[src/rtl/uart_tx_fifo.sv]
// Byte FIFO feeding a UART transmitter (8N1, or 8E1 when UART_TX_PARITY_EN is defined).
// Provides near-full back-pressure, a sticky overflow flag and a registered txd line.
module uart_tx_fifo #(
    parameter int DEPTH_LOG2   = 8,
    parameter int CLKS_PER_BIT = 868,
    parameter int BUSY_MARGIN  = 2
) (
    input  logic                  clk,
    input  logic                  rstn,
    input  logic [7:0]            output_data,
    input  logic                  output_valid,
    output logic                  output_busy,
    output logic                  txd,
    output logic [DEPTH_LOG2:0]   fifo_count,
    output logic                  overflow,
    output logic                  tx_active
);

    localparam int DEPTH  = 1 << DEPTH_LOG2;
    localparam int PW     = DEPTH_LOG2 + 1;
    localparam int BAUD_W = (CLKS_PER_BIT > 1) ? $clog2(CLKS_PER_BIT) : 1;
    localparam logic [BAUD_W-1:0] BAUD_MAX = BAUD_W'(CLKS_PER_BIT - 1);
    localparam logic [PW-1:0]     DEPTH_V  = {1'b1, {DEPTH_LOG2{1'b0}}};

`ifdef UART_TX_PARITY_EN
    typedef enum logic [2:0] {ST_IDLE, ST_START, ST_DATA, ST_PARITY, ST_STOP} state_t;
`else
    typedef enum logic [2:0] {ST_IDLE, ST_START, ST_DATA, ST_STOP} state_t;
`endif

    logic [7:0]        mem_r [DEPTH];
    logic [PW-1:0]     wr_ptr_r, rd_ptr_r, wr_ptr_s, rd_ptr_s, count_s;
    logic [PW-1:0]     count_r;
    logic              busy_r, overflow_r, txd_r, active_r;
    logic              full_s, empty_s, push_s, pop_s, drop_s, txd_s;
    state_t            state_r, state_s;
    logic [BAUD_W-1:0] baud_r, baud_s;
    logic [2:0]        idx_r, idx_s;
    logic [7:0]        shift_r, shift_s;
    logic              baud_end_s;
    logic [PW-1:0]     free_s;
`ifdef UART_TX_PARITY_EN
    logic              parity_r, parity_s;
`endif

    // Even-parity bit of a data byte
    function automatic logic even_parity(input logic [7:0] b);
        return ^b;
    endfunction

    assign full_s     = (wr_ptr_r[DEPTH_LOG2] != rd_ptr_r[DEPTH_LOG2]) &&
                        (wr_ptr_r[DEPTH_LOG2-1:0] == rd_ptr_r[DEPTH_LOG2-1:0]);
    assign empty_s    = (wr_ptr_r == rd_ptr_r);
    // A pop frees a slot in the same cycle, so a push while full is still accepted then
    assign pop_s      = (state_r == ST_IDLE) && !empty_s;
    assign push_s     = output_valid && (!full_s || pop_s);
    assign drop_s     = output_valid && full_s && !pop_s;
    assign baud_end_s = (baud_r == BAUD_MAX);

    // Next-state pointers, occupancy and free space
    always_comb begin
        wr_ptr_s = wr_ptr_r + PW'(push_s);
        rd_ptr_s = rd_ptr_r + PW'(pop_s);
        count_s  = wr_ptr_s - rd_ptr_s;
        free_s   = DEPTH_V - count_s;
    end

    // FIFO storage (no reset needed on the data array)
    always_ff @(posedge clk) begin
        if (push_s) begin
            mem_r[wr_ptr_r[DEPTH_LOG2-1:0]] <= output_data;
        end else begin
            mem_r[wr_ptr_r[DEPTH_LOG2-1:0]] <= mem_r[wr_ptr_r[DEPTH_LOG2-1:0]];
        end
    end

    // FIFO pointers, count, busy and sticky overflow
    always_ff @(posedge clk or negedge rstn) begin
        if (!rstn) begin
            wr_ptr_r   <= '0;
            rd_ptr_r   <= '0;
            count_r    <= '0;
            busy_r     <= 1'b0;
            overflow_r <= 1'b0;
        end else begin
            wr_ptr_r   <= wr_ptr_s;
            rd_ptr_r   <= rd_ptr_s;
            count_r    <= count_s;
            busy_r     <= (32'(free_s) <= 32'(BUSY_MARGIN));
            overflow_r <= overflow_r | drop_s;
        end
    end

    // Transmitter next-state and next txd value
    always_comb begin
        state_s = state_r;
        baud_s  = baud_r;
        idx_s   = idx_r;
        shift_s = shift_r;
        txd_s   = 1'b1;
`ifdef UART_TX_PARITY_EN
        parity_s = parity_r;
`endif
        if (state_r == ST_IDLE) begin
            baud_s = '0;
        end else if (baud_end_s) begin
            baud_s = '0;
        end else begin
            baud_s = baud_r + BAUD_W'(1);
        end
        case (state_r)
            ST_IDLE: begin
                if (pop_s) begin
                    shift_s = mem_r[rd_ptr_r[DEPTH_LOG2-1:0]];
`ifdef UART_TX_PARITY_EN
                    parity_s = even_parity(mem_r[rd_ptr_r[DEPTH_LOG2-1:0]]);
`endif
                    state_s = ST_START;
                end else begin
                    state_s = ST_IDLE;
                end
            end
            ST_START: begin
                if (baud_end_s) begin
                    state_s = ST_DATA;
                    idx_s   = 3'd0;
                end else begin
                    state_s = ST_START;
                end
            end
            ST_DATA: begin
                if (baud_end_s) begin
                    shift_s = {1'b0, shift_r[7:1]};
                    idx_s   = idx_r + 3'd1;
`ifdef UART_TX_PARITY_EN
                    state_s = (idx_r == 3'd7) ? ST_PARITY : ST_DATA;
`else
                    state_s = (idx_r == 3'd7) ? ST_STOP : ST_DATA;
`endif
                end else begin
                    state_s = ST_DATA;
                end
            end
`ifdef UART_TX_PARITY_EN
            ST_PARITY: begin
                state_s = baud_end_s ? ST_STOP : ST_PARITY;
            end
`endif
            ST_STOP: begin
                state_s = baud_end_s ? ST_IDLE : ST_STOP;
            end
            default: begin
                state_s = ST_IDLE;
            end
        endcase
        // txd is registered, so it is derived from where the FSM is heading
        case (state_s)
            ST_START:  txd_s = 1'b0;
            ST_DATA:   txd_s = shift_s[0];
`ifdef UART_TX_PARITY_EN
            ST_PARITY: txd_s = parity_s;
`endif
            default:   txd_s = 1'b1;
        endcase
    end

    // Transmitter state registers
    always_ff @(posedge clk or negedge rstn) begin
        if (!rstn) begin
            state_r  <= ST_IDLE;
            baud_r   <= '0;
            idx_r    <= 3'd0;
            shift_r  <= 8'd0;
            txd_r    <= 1'b1;
            active_r <= 1'b0;
`ifdef UART_TX_PARITY_EN
            parity_r <= 1'b0;
`endif
        end else begin
            state_r  <= state_s;
            baud_r   <= baud_s;
            idx_r    <= idx_s;
            shift_r  <= shift_s;
            txd_r    <= txd_s;
            active_r <= (state_s != ST_IDLE);
`ifdef UART_TX_PARITY_EN
            parity_r <= parity_s;
`endif
        end
    end

    assign output_busy = busy_r;
    assign txd         = txd_r;
    assign fifo_count  = count_r;
    assign overflow    = overflow_r;
    assign tx_active   = active_r;

endmodule

[config.mk]
export PLATFORM = asap7
export DESIGN_NAME = uart_tx_fifo
export DESIGN_NICKNAME = d
export VERILOG_FILES = /design/src/rtl/uart_tx_fifo.sv
export SDC_FILE = /design/constraint.sdc
export NUM_CORES = 2
export LEC_CHECK = 0
export ABC_AREA = 1
export ABC_CLOCK_PERIOD_IN_PS = 390
export BUFFER_PORTS_ARGS = -buffer_cell BUFx4_ASAP7_75t_R
export CAP_MARGIN = 0
export CORE_UTILIZATION = 56
export CORNER = BC
export CTS_CLUSTER_DIAMETER = 25
export DETAILED_ROUTE_END_ITERATION = 8
export MAX_ROUTING_LAYER = M5
export PLACE_DENSITY = 0.77
export SYNTH_ARGS = -nofsm -noshare
export SYNTH_HDL_FRONTEND = slang
export SYNTH_SLANG_ARGS = --single-unit
[constraint.sdc]
# times in ps, capacitances in fF
create_clock -name clk -period 390 [get_ports clk]
set_clock_uncertainty 15 [all_clocks]
set_input_delay 39 -clock clk [delete_from_list [all_inputs] [get_ports clk]]
set_output_delay 39 -clock clk [all_outputs]
set_load 3 [all_outputs]
[asap7_excerpts/config.mk]
# Some lines of asap7/config.mk
# A value set with ?= is a default, which the design's own settings replace.
export DONT_USE_CELLS          = *x1p*_ASAP7* *xp*_ASAP7*
export DONT_USE_CELLS          += SDF* ICG*
export PLACE_DENSITY ?= 0.60
export MIN_ROUTING_LAYER       ?= M2
export MIN_CLK_ROUTING_LAYER   ?= M4
export MAX_ROUTING_LAYER       ?= M7
[asap7_excerpts/tech.lef]
# Some lines of asap7/lef/asap7_tech_1x_201209.lef
LAYER M2
  TYPE ROUTING ;
  DIRECTION HORIZONTAL ;
  WIDTH 0.018 ;
  PITCH 0.045 0.036 ;
END M2
LAYER M3
  TYPE ROUTING ;
  DIRECTION VERTICAL ;
  PITCH 0.036 ;
  WIDTH 0.018 ;
END M3
LAYER M4
  TYPE ROUTING ;
  DIRECTION HORIZONTAL ;
  PITCH 0.048 ;
  WIDTH 0.024 ;
END M4
LAYER M5
  TYPE ROUTING ;
  DIRECTION VERTICAL ;
  PITCH 0.048 ;
  WIDTH 0.024 ;
END M5
LAYER M6
  TYPE ROUTING ;
  DIRECTION HORIZONTAL ;
  PITCH 0.064 ;
  WIDTH 0.032 ;
END M6
LAYER M7
  TYPE ROUTING ;
  DIRECTION VERTICAL ;
  PITCH 0.064 ;
  WIDTH 0.032 ;
  TYPE ROUTING ;
  DIRECTION VERTICAL ;
END M7
# Some lines of asap7/lef/asap7sc7p5t_28_R_1x_220121a.lef
SITE asap7sc7p5t
  CLASS CORE ;
  SIZE 0.054 BY 0.270 ;
END asap7sc7p5t
[asap7_excerpts/setRC.tcl]
# Some lines of asap7/setRC.tcl
# Resistance in kohm and capacitance in fF, per um of wire. Final timing uses extracted values instead.
set_layer_rc -layer M2 -resistance 4.62311E-02 -capacitance 1.84542E-01
set_layer_rc -layer M3 -resistance 3.63251E-02 -capacitance 1.53955E-01
set_layer_rc -layer M4 -resistance 2.03083E-02 -capacitance 1.89434E-01
set_layer_rc -layer M5 -resistance 1.93005E-02 -capacitance 1.71593E-01
set_layer_rc -layer M6 -resistance 1.18619E-02 -capacitance 1.76146E-01
set_layer_rc -layer M7 -resistance 1.25311E-02 -capacitance 1.47030E-01
set_wire_rc -signal -resistance 3.23151E-02 -capacitance 1.73323E-01
set_wire_rc -clock -resistance 5.13971E-02 -capacitance 1.44549E-01
[asap7_excerpts/cells.lib]
/* An excerpt, not the whole library; the values are those that the flow read. Cells: for some kinds
   of gate, the type with the most instances after synthesis. It also covers part of the worst setup
   path after synthesis. Delay tables are given for some arcs of that path, cut to the rows and
   columns near its slews and loads. Of an arc's conditions, only those that set its delay on the
   path are kept. All files have the units and conditions of the first. Everything else is left out.
   */
/* asap7/lib/NLDM/asap7sc7p5t_AO_RVT_FF_nldm_211120.lib.gz */
library (asap7sc7p5t_AO_RVT_FF_nldm_211120) {
  delay_model : table_lookup;
  capacitive_load_unit (1,ff);
  leakage_power_unit : "1pW";
  time_unit : "1ps";
  voltage_unit : "1V";
  nom_temperature : 0;
  nom_voltage : 0.77;
  operating_conditions (PVT_0P77V_0C) {
    process : 1;
    temperature : 0;
    voltage : 0.77;
  }
  lu_table_template (delay_template_7x7_x1) {
    variable_1 : input_net_transition;
    variable_2 : total_output_net_capacitance;
  }
  cell (AO21x1_ASAP7_75t_R) {
    area : 0.08748;
    leakage_power () {
      value : 82.0151;
    }
    pin (Y) {
      direction : output;
      function : "(A1 * A2) + (B)";
    }
    pin (A1) {
      direction : input;
      capacitance : 0.620008;
    }
    pin (A2) {
      direction : input;
      capacitance : 0.634173;
    }
    pin (B) {
      direction : input;
      capacitance : 0.634463;
    }
  }
  cell (AOI21x1_ASAP7_75t_R) {
    area : 0.11664;
    pin (Y) {
      direction : output;
      function : "(!A1 * !B) + (!A2 * !B)";
      timing () {
        related_pin : "A1";
        timing_sense : negative_unate;
        timing_type : combinational;
        cell_fall (delay_template_7x7_x1) {
          index_1 ("5, 10, 20");
          index_2 ("1.44, 2.88, 5.76");
          values ( \
            "7.81533, 10.717, 16.4825", \
            "9.24866, 12.1756, 17.986", \
            "11.6772, 15.1407, 21.0177" \
          );
        }
      }
    }
    pin (A1) {
      direction : input;
      capacitance : 1.23979;
    }
    pin (A2) {
      direction : input;
      capacitance : 1.08977;
    }
    pin (B) {
      direction : input;
      capacitance : 1.24162;
    }
  }
}
/* asap7/lib/NLDM/asap7sc7p5t_OA_RVT_FF_nldm_211120.lib.gz */
library (asap7sc7p5t_OA_RVT_FF_nldm_211120) {
  lu_table_template (delay_template_7x7_x1) {
    variable_1 : input_net_transition;
    variable_2 : total_output_net_capacitance;
  }
  cell (OA21x2_ASAP7_75t_R) {
    area : 0.10206;
    leakage_power () {
      value : 118.393;
    }
    pin (Y) {
      direction : output;
      function : "(A1 * B) + (A2 * B)";
    }
    pin (A1) {
      direction : input;
      capacitance : 0.618357;
    }
    pin (A2) {
      direction : input;
      capacitance : 0.64849;
    }
    pin (B) {
      direction : input;
      capacitance : 0.636321;
    }
  }
  cell (OAI21x1_ASAP7_75t_R) {
    area : 0.11664;
    pin (Y) {
      direction : output;
      function : "(!A1 * !A2) + (!B)";
      timing () {
        related_pin : "B";
        timing_sense : negative_unate;
        timing_type : combinational;
        when : "(!A1 * A2)";
        cell_fall (delay_template_7x7_x1) {
          index_1 ("10, 20");
          index_2 ("0.72, 1.44");
          values ( \
            "7.78411, 9.36725", \
            "9.66994, 11.7389" \
          );
        }
      }
    }
    pin (A1) {
      direction : input;
      capacitance : 1.23921;
    }
    pin (A2) {
      direction : input;
      capacitance : 1.07892;
    }
    pin (B) {
      direction : input;
      capacitance : 1.37889;
    }
  }
}
/* asap7/lib/NLDM/asap7sc7p5t_SIMPLE_RVT_FF_nldm_211120.lib.gz */
library (asap7sc7p5t_SIMPLE_RVT_FF_nldm_250407) {
  lu_table_template (delay_template_7x7) {
    variable_1 : input_net_transition;
    variable_2 : total_output_net_capacitance;
  }
  cell (FAx1_ASAP7_75t_R) {
    area : 0.20412;
    pin (CON) {
      direction : output;
      function : "(!A * !B) + (!A * !CI) + (!B * !CI)";
      timing () {
        related_pin : "B";
        timing_sense : negative_unate;
        timing_type : combinational;
        when : "(A * !CI)";
        cell_fall (delay_template_7x7) {
          index_1 ("10, 20, 40");
          index_2 ("2.88, 5.76");
          values ( \
            "22.5406, 34.1489", \
            "25.5166, 37.1757", \
            "31.4497, 43.2832" \
          );
        }
      }
    }
    pin (SN) {
      direction : output;
      function : "(A * B * !CI) + (A * !B * CI) + (!A * B * CI) + (!A * !B * !CI)";
    }
    pin (A) {
      direction : input;
      capacitance : 2.04328;
    }
    pin (B) {
      direction : input;
      capacitance : 2.24198;
    }
    pin (CI) {
      direction : input;
      capacitance : 1.65129;
    }
  }
  cell (NAND2x1_ASAP7_75t_R) {
    area : 0.08748;
    cell_leakage_power : 73.0228;
    leakage_power () {
      value : 73.0228;
    }
    pin (Y) {
      direction : output;
      function : "(!A) + (!B)";
    }
    pin (A) {
      direction : input;
      capacitance : 1.07898;
    }
    pin (B) {
      direction : input;
      capacitance : 1.08055;
    }
  }
  cell (NOR2x1_ASAP7_75t_R) {
    area : 0.08748;
    cell_leakage_power : 45.8729;
    leakage_power () {
      value : 45.8729;
    }
    pin (Y) {
      direction : output;
      function : "(!A * !B)";
    }
    pin (A) {
      direction : input;
      capacitance : 1.08944;
    }
    pin (B) {
      direction : input;
      capacitance : 1.10419;
    }
  }
  cell (XNOR2x1_ASAP7_75t_R) {
    area : 0.17496;
    pin (Y) {
      direction : output;
      function : "(A * B) + (!A * !B)";
      timing () {
        related_pin : "B";
        timing_sense : positive_unate;
        timing_type : combinational;
        when : "A";
        cell_fall (delay_template_7x7) {
          index_1 ("5, 10");
          index_2 ("0.72, 1.44, 2.88");
          values ( \
            "12.7984, 14.541, 17.7088", \
            "14.4769, 16.2106, 19.374" \
          );
        }
      }
    }
    pin (A) {
      direction : input;
      capacitance : 1.68122;
    }
    pin (B) {
      direction : input;
      capacitance : 1.69924;
    }
  }
}
/* asap7/lib/NLDM/asap7sc7p5t_SEQ_RVT_FF_nldm_220123.lib */
library (asap7sc7p5t_SEQ_RVT_FF_nldm_220123) {
  cell (DFFHQNx1_ASAP7_75t_R) {
    area : 0.2916;
    leakage_power () {
      value : 150.698;
    }
    pin (QN) {
      direction : output;
      function : "IQN";
    }
    pin (CLK) {
      direction : input;
      capacitance : 0.52201;
    }
    pin (D) {
      direction : input;
      capacitance : 0.62135;
    }
    ff (IQN,IQNN) {
      clocked_on : "CLK";
      next_state : "!D";
    }
  }
}
-- Cells and area after synthesis, for the excerpt's cell types
- instances and area (cell type ; count ; area (um2)):
    AO21x1 ; 3177 ; 277.924
    DFFHQNx1 ; 2048 ; 597.197
    NOR2x1 ; 1562 ; 136.644
    OA21x2 ; 1100 ; 112.266
    NAND2x1 ; 1060 ; 92.729
    OAI21x1 ; 276 ; 32.193
    AOI21x1 ; 117 ; 13.647
    XNOR2x1 ; 8 ; 1.400
    FAx1 ; 2 ; 0.408
    types not in the excerpt (32) ; 2268 ; 186.157
    all cells ; 11618 ; 1450.564

-- Worst setup path after synthesis, arc by arc
OpenSTA, ideal clock, no wires.
- kind: reg-to-reg
- clock arrival at the launching flip-flop: 0.0 ps
- arcs (cell type ; arc ; edge in and out ; input slew (ps) ; fanout ; load (fF) ; cell delay (ps)):
    DFFASRHQNx1 ; CLK->QN ; rise->fall ; 0.0 ; 1 ; 1.33 ; 38.3
    BUFx6f ; A->Y ; fall->fall ; 18.3 ; 7 ; 7.27 ; 18.3
    XNOR2x1 ; B->Y ; fall->fall ; 9.9 ; 1 ; 1.05 ; 15.2
    NAND2x1 ; A->Y ; fall->rise ; 12.2 ; 1 ; 2.04 ; 13.8
    NOR2x2 ; A->Y ; rise->fall ; 18.1 ; 1 ; 2.22 ; 11.5
    NAND2x2 ; B->Y ; fall->rise ; 12.5 ; 4 ; 3.92 ; 12.2
    OAI21x1 ; A2->Y ; rise->fall ; 18.3 ; 10 ; 9.03 ; 25.5
    NOR2x2 ; B->Y ; fall->rise ; 45.3 ; 4 ; 6.77 ; 23.6
    XOR2x2 ; A->Y ; rise->fall ; 31.6 ; 4 ; 3.44 ; 30.0
    INVx1 ; A->Y ; fall->rise ; 13.8 ; 2 ; 2.90 ; 14.0
    FAx1 ; B->CON ; rise->fall ; 20.1 ; 3 ; 3.96 ; 29.9
    FAx1 ; A->CON ; fall->rise ; 47.4 ; 4 ; 5.60 ; 49.8
    FAx1 ; CON->SN ; rise->fall ; 81.1 ; 3 ; 2.29 ; 27.7
    NOR2x1 ; A->Y ; fall->rise ; 46.3 ; 1 ; 0.65 ; 11.9
    AND3x1 ; A->Y ; rise->rise ; 12.9 ; 1 ; 1.38 ; 20.4
    OAI21x1 ; B->Y ; rise->fall ; 13.0 ; 1 ; 1.24 ; 9.6
    AOI21x1 ; B->Y ; fall->rise ; 12.6 ; 1 ; 1.38 ; 11.5
    OAI21x1 ; B->Y ; rise->fall ; 15.0 ; 1 ; 1.10 ; 9.7
    NOR2x1 ; B->Y ; fall->rise ; 11.6 ; 1 ; 1.22 ; 9.2
    AOI21x1 ; A1->Y ; rise->fall ; 11.9 ; 1 ; 2.22 ; 11.4
    NOR2x2 ; B->Y ; fall->rise ; 15.5 ; 1 ; 0.62 ; 7.0
- data arrival time: 400.6 ps
- required time: 360.2 ps
- slack: -40.5 ps

==> parameters.txt <==
Parameter                              Value

Finish
  Number of antenna cells inserted ... 0
  Share of cells above drive strength 1 ... 19.5%
  Cell area after layout ... 0.00153 mm²
  Count of filler cells inserted in the layout ... 12500
  Nets ... 11400
  Synthesis-to-finish area growth ... 5.31%

Min path
  Worst Hold Class ... in2reg

Logic synthesis
  Register bit count reported by yosys ... 2102
  Synthesized instance count ... 11600
  Sequential fraction of the synthesis area ... 42.6%
  Number of warnings issued by yosys ... 1
  Synthesized area per cell ... 0.125 µm²
  Area of the mapped netlist ... 0.00145 mm²
  Ys async rst share ... 2.57%
  Count of cell types in the netlist ... 41
  Top_reg_cell synth ... DFFHQNx1_ASAP7_75t_R

STA
  Achievable clock frequency ... 2320 MHz
  Setup violators final ... 52
  Worst slack on hold paths ... 21.8 ps
  Final worst path period share ... 110%
  RSZ-0062 raised after global routing ... true
  Tmin final ... 431 ps
  Max Slew Vio Count ... 33
  Worst Max-Slew Pin Slew ... 413 ps
  Remaining max-slew budget at the tightest pin ... -29.1%
  Final hold viol count ... 0
  Min setup slack post-route ... -40.8 ps

Critical path
  Arrival time at the worst endpoint ... 485 ps
  Worst Path Max Fanout ... 77
  Critical path launch point type ... flop
  WS Path Type ... reg2reg
  Element type at the critical path end ... flop
  Required @ worst endpoint ... 444 ps

Floorplan
  Die span in y ... 52.9 µm
  Total I/O pin count ... 24
  Count of standard-cell rows ... 188
  Effective utilization at floorplan ... 56.2%
  Die footprint ... 0.00280 mm²
  Floorplan die width ... 52.9 µm
  Core region area ... 0.00258 mm²

Clock tree
  CTS Buf Count ... 105
  Register clock-pin slew on the reported worst setup and hold paths ... 18 ps
  Source-to-sink clock delay at the later pin of the worst-skew pair ... 88 ps
  CTS H-tree depth ... 3
  CTS Buffer Depth ... 3
  Clock tree from TritonCTS ... built
  Cell at the root of the clock tree ... BUFx16f_ASAP7_75t_R
  Clock sinks ... 2102

Power
  Seq pwr share ... 47.5%
  Share of power burned in combinational logic ... 19.8%
  Power Density ... 15500 mW/mm²
  LEAKAGE ... 1.11 µW
  Worst-case vdd ir drop ... 8090 µV
  Total internal power ... 17400 µW
  Clock power share ... 32.7%
  Net load switching power ... 6190 µW
  Net switching share of the total power ... 26.2%

Global route
  Vias in the first global route ... 90100
  Global routing usage summed across all routing layers ... 19.6%
  Maximum number of pins on one net before global-route repair ... 126
  Overflow after GRT ... 0
  Global-route wire length before repair ... 53.1 mm

Drt
  Vias ... 103000
  Total wire length after detailed routing ... 36.4 mm
  Iter 0 DRT Violations ... 2625
  Wire length per cell after detailed routing ... 3.02 µm
  Vias per Instance ... 8.58
  Initial DRT Pass Iterations ... 5
  DRC errors left ... 0
  Post-detailed-route count of antenna-violating nets ... 0

Job
  Number of violations of the max-capacitance limit ... 0

Outcome
  Result of the run ... complete, but fails checks
  Violated checks ... slew limit, setup timing

Placed design
  Total cell area at the placement stage ... 0.00145 mm²
  Number of buffers added on ports ... 23
  Routability-driven placement congestion ratio ... 0.668
  HPWL reported at the end of detailed placement ... 22.6 mm
==> area by class of cell <==
cell class	instances	area, µm²	share of cell area, %
tie cells	54	2.36	0.155
multi-input cells	7849	730	47.8
clock buffers	164	59.7	3.91
well taps	566	16.5	1.08
repair buffers	628	67.8	4.44
clock inverters	35	5.26	0.345
inverters	641	28.5	1.87
flip-flops and latches	2102	618	40.4
==> cells in the final DEF (no fill, tap or decap), types with 12 or more instances in the layout <==
| master | synthesis | routed |
|---|---|---|
| AO221x1_ASAP7_75t_R | 45 | 45 |
| AO22x1_ASAP7_75t_R | 17 | 17 |
| TIEHIx1_ASAP7_75t_R | 1 | 54 |
| BUFx4f_ASAP7_75t_R | 4 | 20 |
| BUFx2_ASAP7_75t_R | 1012 | 45 |
| AO32x1_ASAP7_75t_R | 38 | 38 |
| XOR2x2_ASAP7_75t_R | 31 | 31 |
| DFFASRHQNx1_ASAP7_75t_R | 54 | 54 |
| AND3x1_ASAP7_75t_R | 93 | 93 |
| OA21x2_ASAP7_75t_R | 1100 | 1100 |
| OAI22x1_ASAP7_75t_R | 23 | 23 |
| NAND3x1_ASAP7_75t_R | 15 | 15 |
| NAND2x2_ASAP7_75t_R | 9 | 12 |
| BUFx24_ASAP7_75t_R | 0 | 115 |
| NOR2x1_ASAP7_75t_R | 1562 | 1559 |
| AND2x2_ASAP7_75t_R | 178 | 178 |
| OA211x2_ASAP7_75t_R | 40 | 40 |
| DFFHQNx1_ASAP7_75t_R | 2048 | 2048 |
| BUFx3_ASAP7_75t_R | 4 | 369 |
| INVx3_ASAP7_75t_R | 0 | 25 |
| OAI21x1_ASAP7_75t_R | 276 | 276 |
| BUFx12_ASAP7_75t_R | 0 | 22 |
| AOI21x1_ASAP7_75t_R | 117 | 117 |
| NAND2x1_ASAP7_75t_R | 1060 | 1057 |
| INVx1_ASAP7_75t_R | 637 | 622 |
| BUFx4_ASAP7_75t_R | 0 | 29 |
| BUFx6f_ASAP7_75t_R | 5 | 168 |
| BUFx12f_ASAP7_75t_R | 0 | 12 |
| AO21x1_ASAP7_75t_R | 3177 | 3175 |
==> cells by family (layout without fill, tap and decap cells) <==
| logic type | Yosys count | in the layout | share of synthesized area [%] |
|---|---|---|---|
| AND/OR/NAND/NOR | 2939 | 2939 | 17.9 |
| AO/OA/AOI/OAI | 4863 | 4863 | 31.9 |
| adder cells (fa/ha/maj) | 4 | 4 | 0.0462 |
| XOR/XNOR | 43 | 43 | 0.483 |
| flip-flops | 2102 | 2102 | 42.6 |
| other | 1 | 54 | 0.00302 |
| buffers and inverters | 1666 | 1468 | 7.13 |
==> worst paths after layout <==
kind / from / end / slack [ps] / cells past startpoint
setup / recovery: rd_ptr_r[3] / shift_r[5] / -41 / 10
hold / removal: output_data[4] / mem_r[117][4] / 22 / 4
setup reg to reg: rd_ptr_r[3] / shift_r[5] / -41 / 10
hold reg to reg: shift_r[7] / shift_r[7] / 25 / 1
max in group asynchronous: rstn / txd / 230 / 6
min in group asynchronous: rstn / baud_r[6] / 25 / 6
==> critical path, stage by stage (launching register included) <==
cell and delay (ps):
DFFASRHQNx1_ASAP7_75t_R 58, BUFx3_ASAP7_75t_R 24, BUFx6f_ASAP7_75t_R 21, AO21x1_ASAP7_75t_R 52, AND2x2_ASAP7_75t_R 20, AO21x1_ASAP7_75t_R 17, AO21x1_ASAP7_75t_R 21, AO21x1_ASAP7_75t_R 18
AND2x2_ASAP7_75t_R 15, AO21x1_ASAP7_75t_R 16, OAI21x1_ASAP7_75t_R 9
==> power by group through the flow <==
stage                     combinational, µW  sequential [µW]  clock [µW]
after global placement                 4520            11500           0
final                                  4670            11200        7730
after floorplan                        3930            11400           0
after detailed placement               4570            11500           0
after CTS                              4620            11200        7710
after global routing                   4830            11300        7940
==> cell usage after synthesis, types with 4 or more instances <==
library cell | number | share of area, %
NAND2x2_ASAP7_75t_R | 9 | 0.090
AND2x2_ASAP7_75t_R | 178 | 1.1
NOR2x1_ASAP7_75t_R | 1562 | 9.4
XNOR2x1_ASAP7_75t_R | 8 | 0.096
BUFx2_ASAP7_75t_R | 1012 | 5.1
AO21x1_ASAP7_75t_R | 3177 | 19
OR4x1_ASAP7_75t_R | 4 | 0.028
INVx2_ASAP7_75t_R | 4 | 0.016
AO22x1_ASAP7_75t_R | 17 | 0.15
XOR2x2_ASAP7_75t_R | 31 | 0.34
BUFx4f_ASAP7_75t_R | 4 | 0.032
OAI21x1_ASAP7_75t_R | 276 | 2.2
OA211x2_ASAP7_75t_R | 40 | 0.32
AOI21x1_ASAP7_75t_R | 117 | 0.94
OA22x2_ASAP7_75t_R | 9 | 0.090
AOI22x1_ASAP7_75t_R | 10 | 0.10
AO221x1_ASAP7_75t_R | 45 | 0.45
XNOR2x2_ASAP7_75t_R | 4 | 0.044
DFFASRHQNx1_ASAP7_75t_R | 54 | 1.4
NAND2x1_ASAP7_75t_R | 1060 | 6.4
NOR2x2_ASAP7_75t_R | 7 | 0.070
NAND3x1_ASAP7_75t_R | 15 | 0.17
INVx1_ASAP7_75t_R | 637 | 1.9
DFFHQNx1_ASAP7_75t_R | 2048 | 41
BUFx3_ASAP7_75t_R | 4 | 0.024
AO32x1_ASAP7_75t_R | 38 | 0.31
BUFx6f_ASAP7_75t_R | 5 | 0.050
OA21x2_ASAP7_75t_R | 1100 | 7.7
OAI22x1_ASAP7_75t_R | 23 | 0.23
AOI211x1_ASAP7_75t_R | 9 | 0.11
AND3x1_ASAP7_75t_R | 93 | 0.56
==> state kept, by name, summed over array words and instances, names as in the netlist <==
signal	cells
mem_r	2048
baud_r	10
fifo_count	9
rd_ptr_r	9
wr_ptr_r	9
shift_r	8
idx_r	3
state_r	2
output_busy	1
overflow	1
tx_active	1
txd	1
==> what timing repair did <==
action | CTS | global route
endpoints found under the hold margin | 346 | 0
setup buffers | 2 | 17
gates cloned | 0 | 7
setup endpoints to repair | 3 | 67
pin swaps | 3 | 9
hold buffers | 38 | 0
gates resized for setup | 5 | 45
==> layer usage <==
layer	up-vias	routed length (µm)	track usage, %	part of all wire [%]
M1	38000	-	-	-
M2	57000	12700	36.7	35
M3	7848	17900	31.4	49
M4	437	5200	3.10	14
M5	0	599	1.81	1.6
M6	0	0	-	0
M7	-	0	-	0
==> per-stage QoR <==
step / util (%) / std cells / TNS, ps / worst slack [ps] / power, µW
2_1_floorplan: - / 11700 / -30.7 / -30.7 / 15400
3_3_place_gp: 56.3 / 11800 / 0 / 1.85 / 16000
3_5_place_dp: 56.3 / 11800 / -0.445 / -0.445 / 16100
4_1_cts: 59.0 / 12000 / -7.29 / -3.19 / 23600
5_1_grt: 59.2 / 12000 / -841 / -41.0 / 24000
6_report: 59.2 / 12000 / -368 / -40.8 / 23600
No activity file was read; power rests on OpenSTA's default activity.
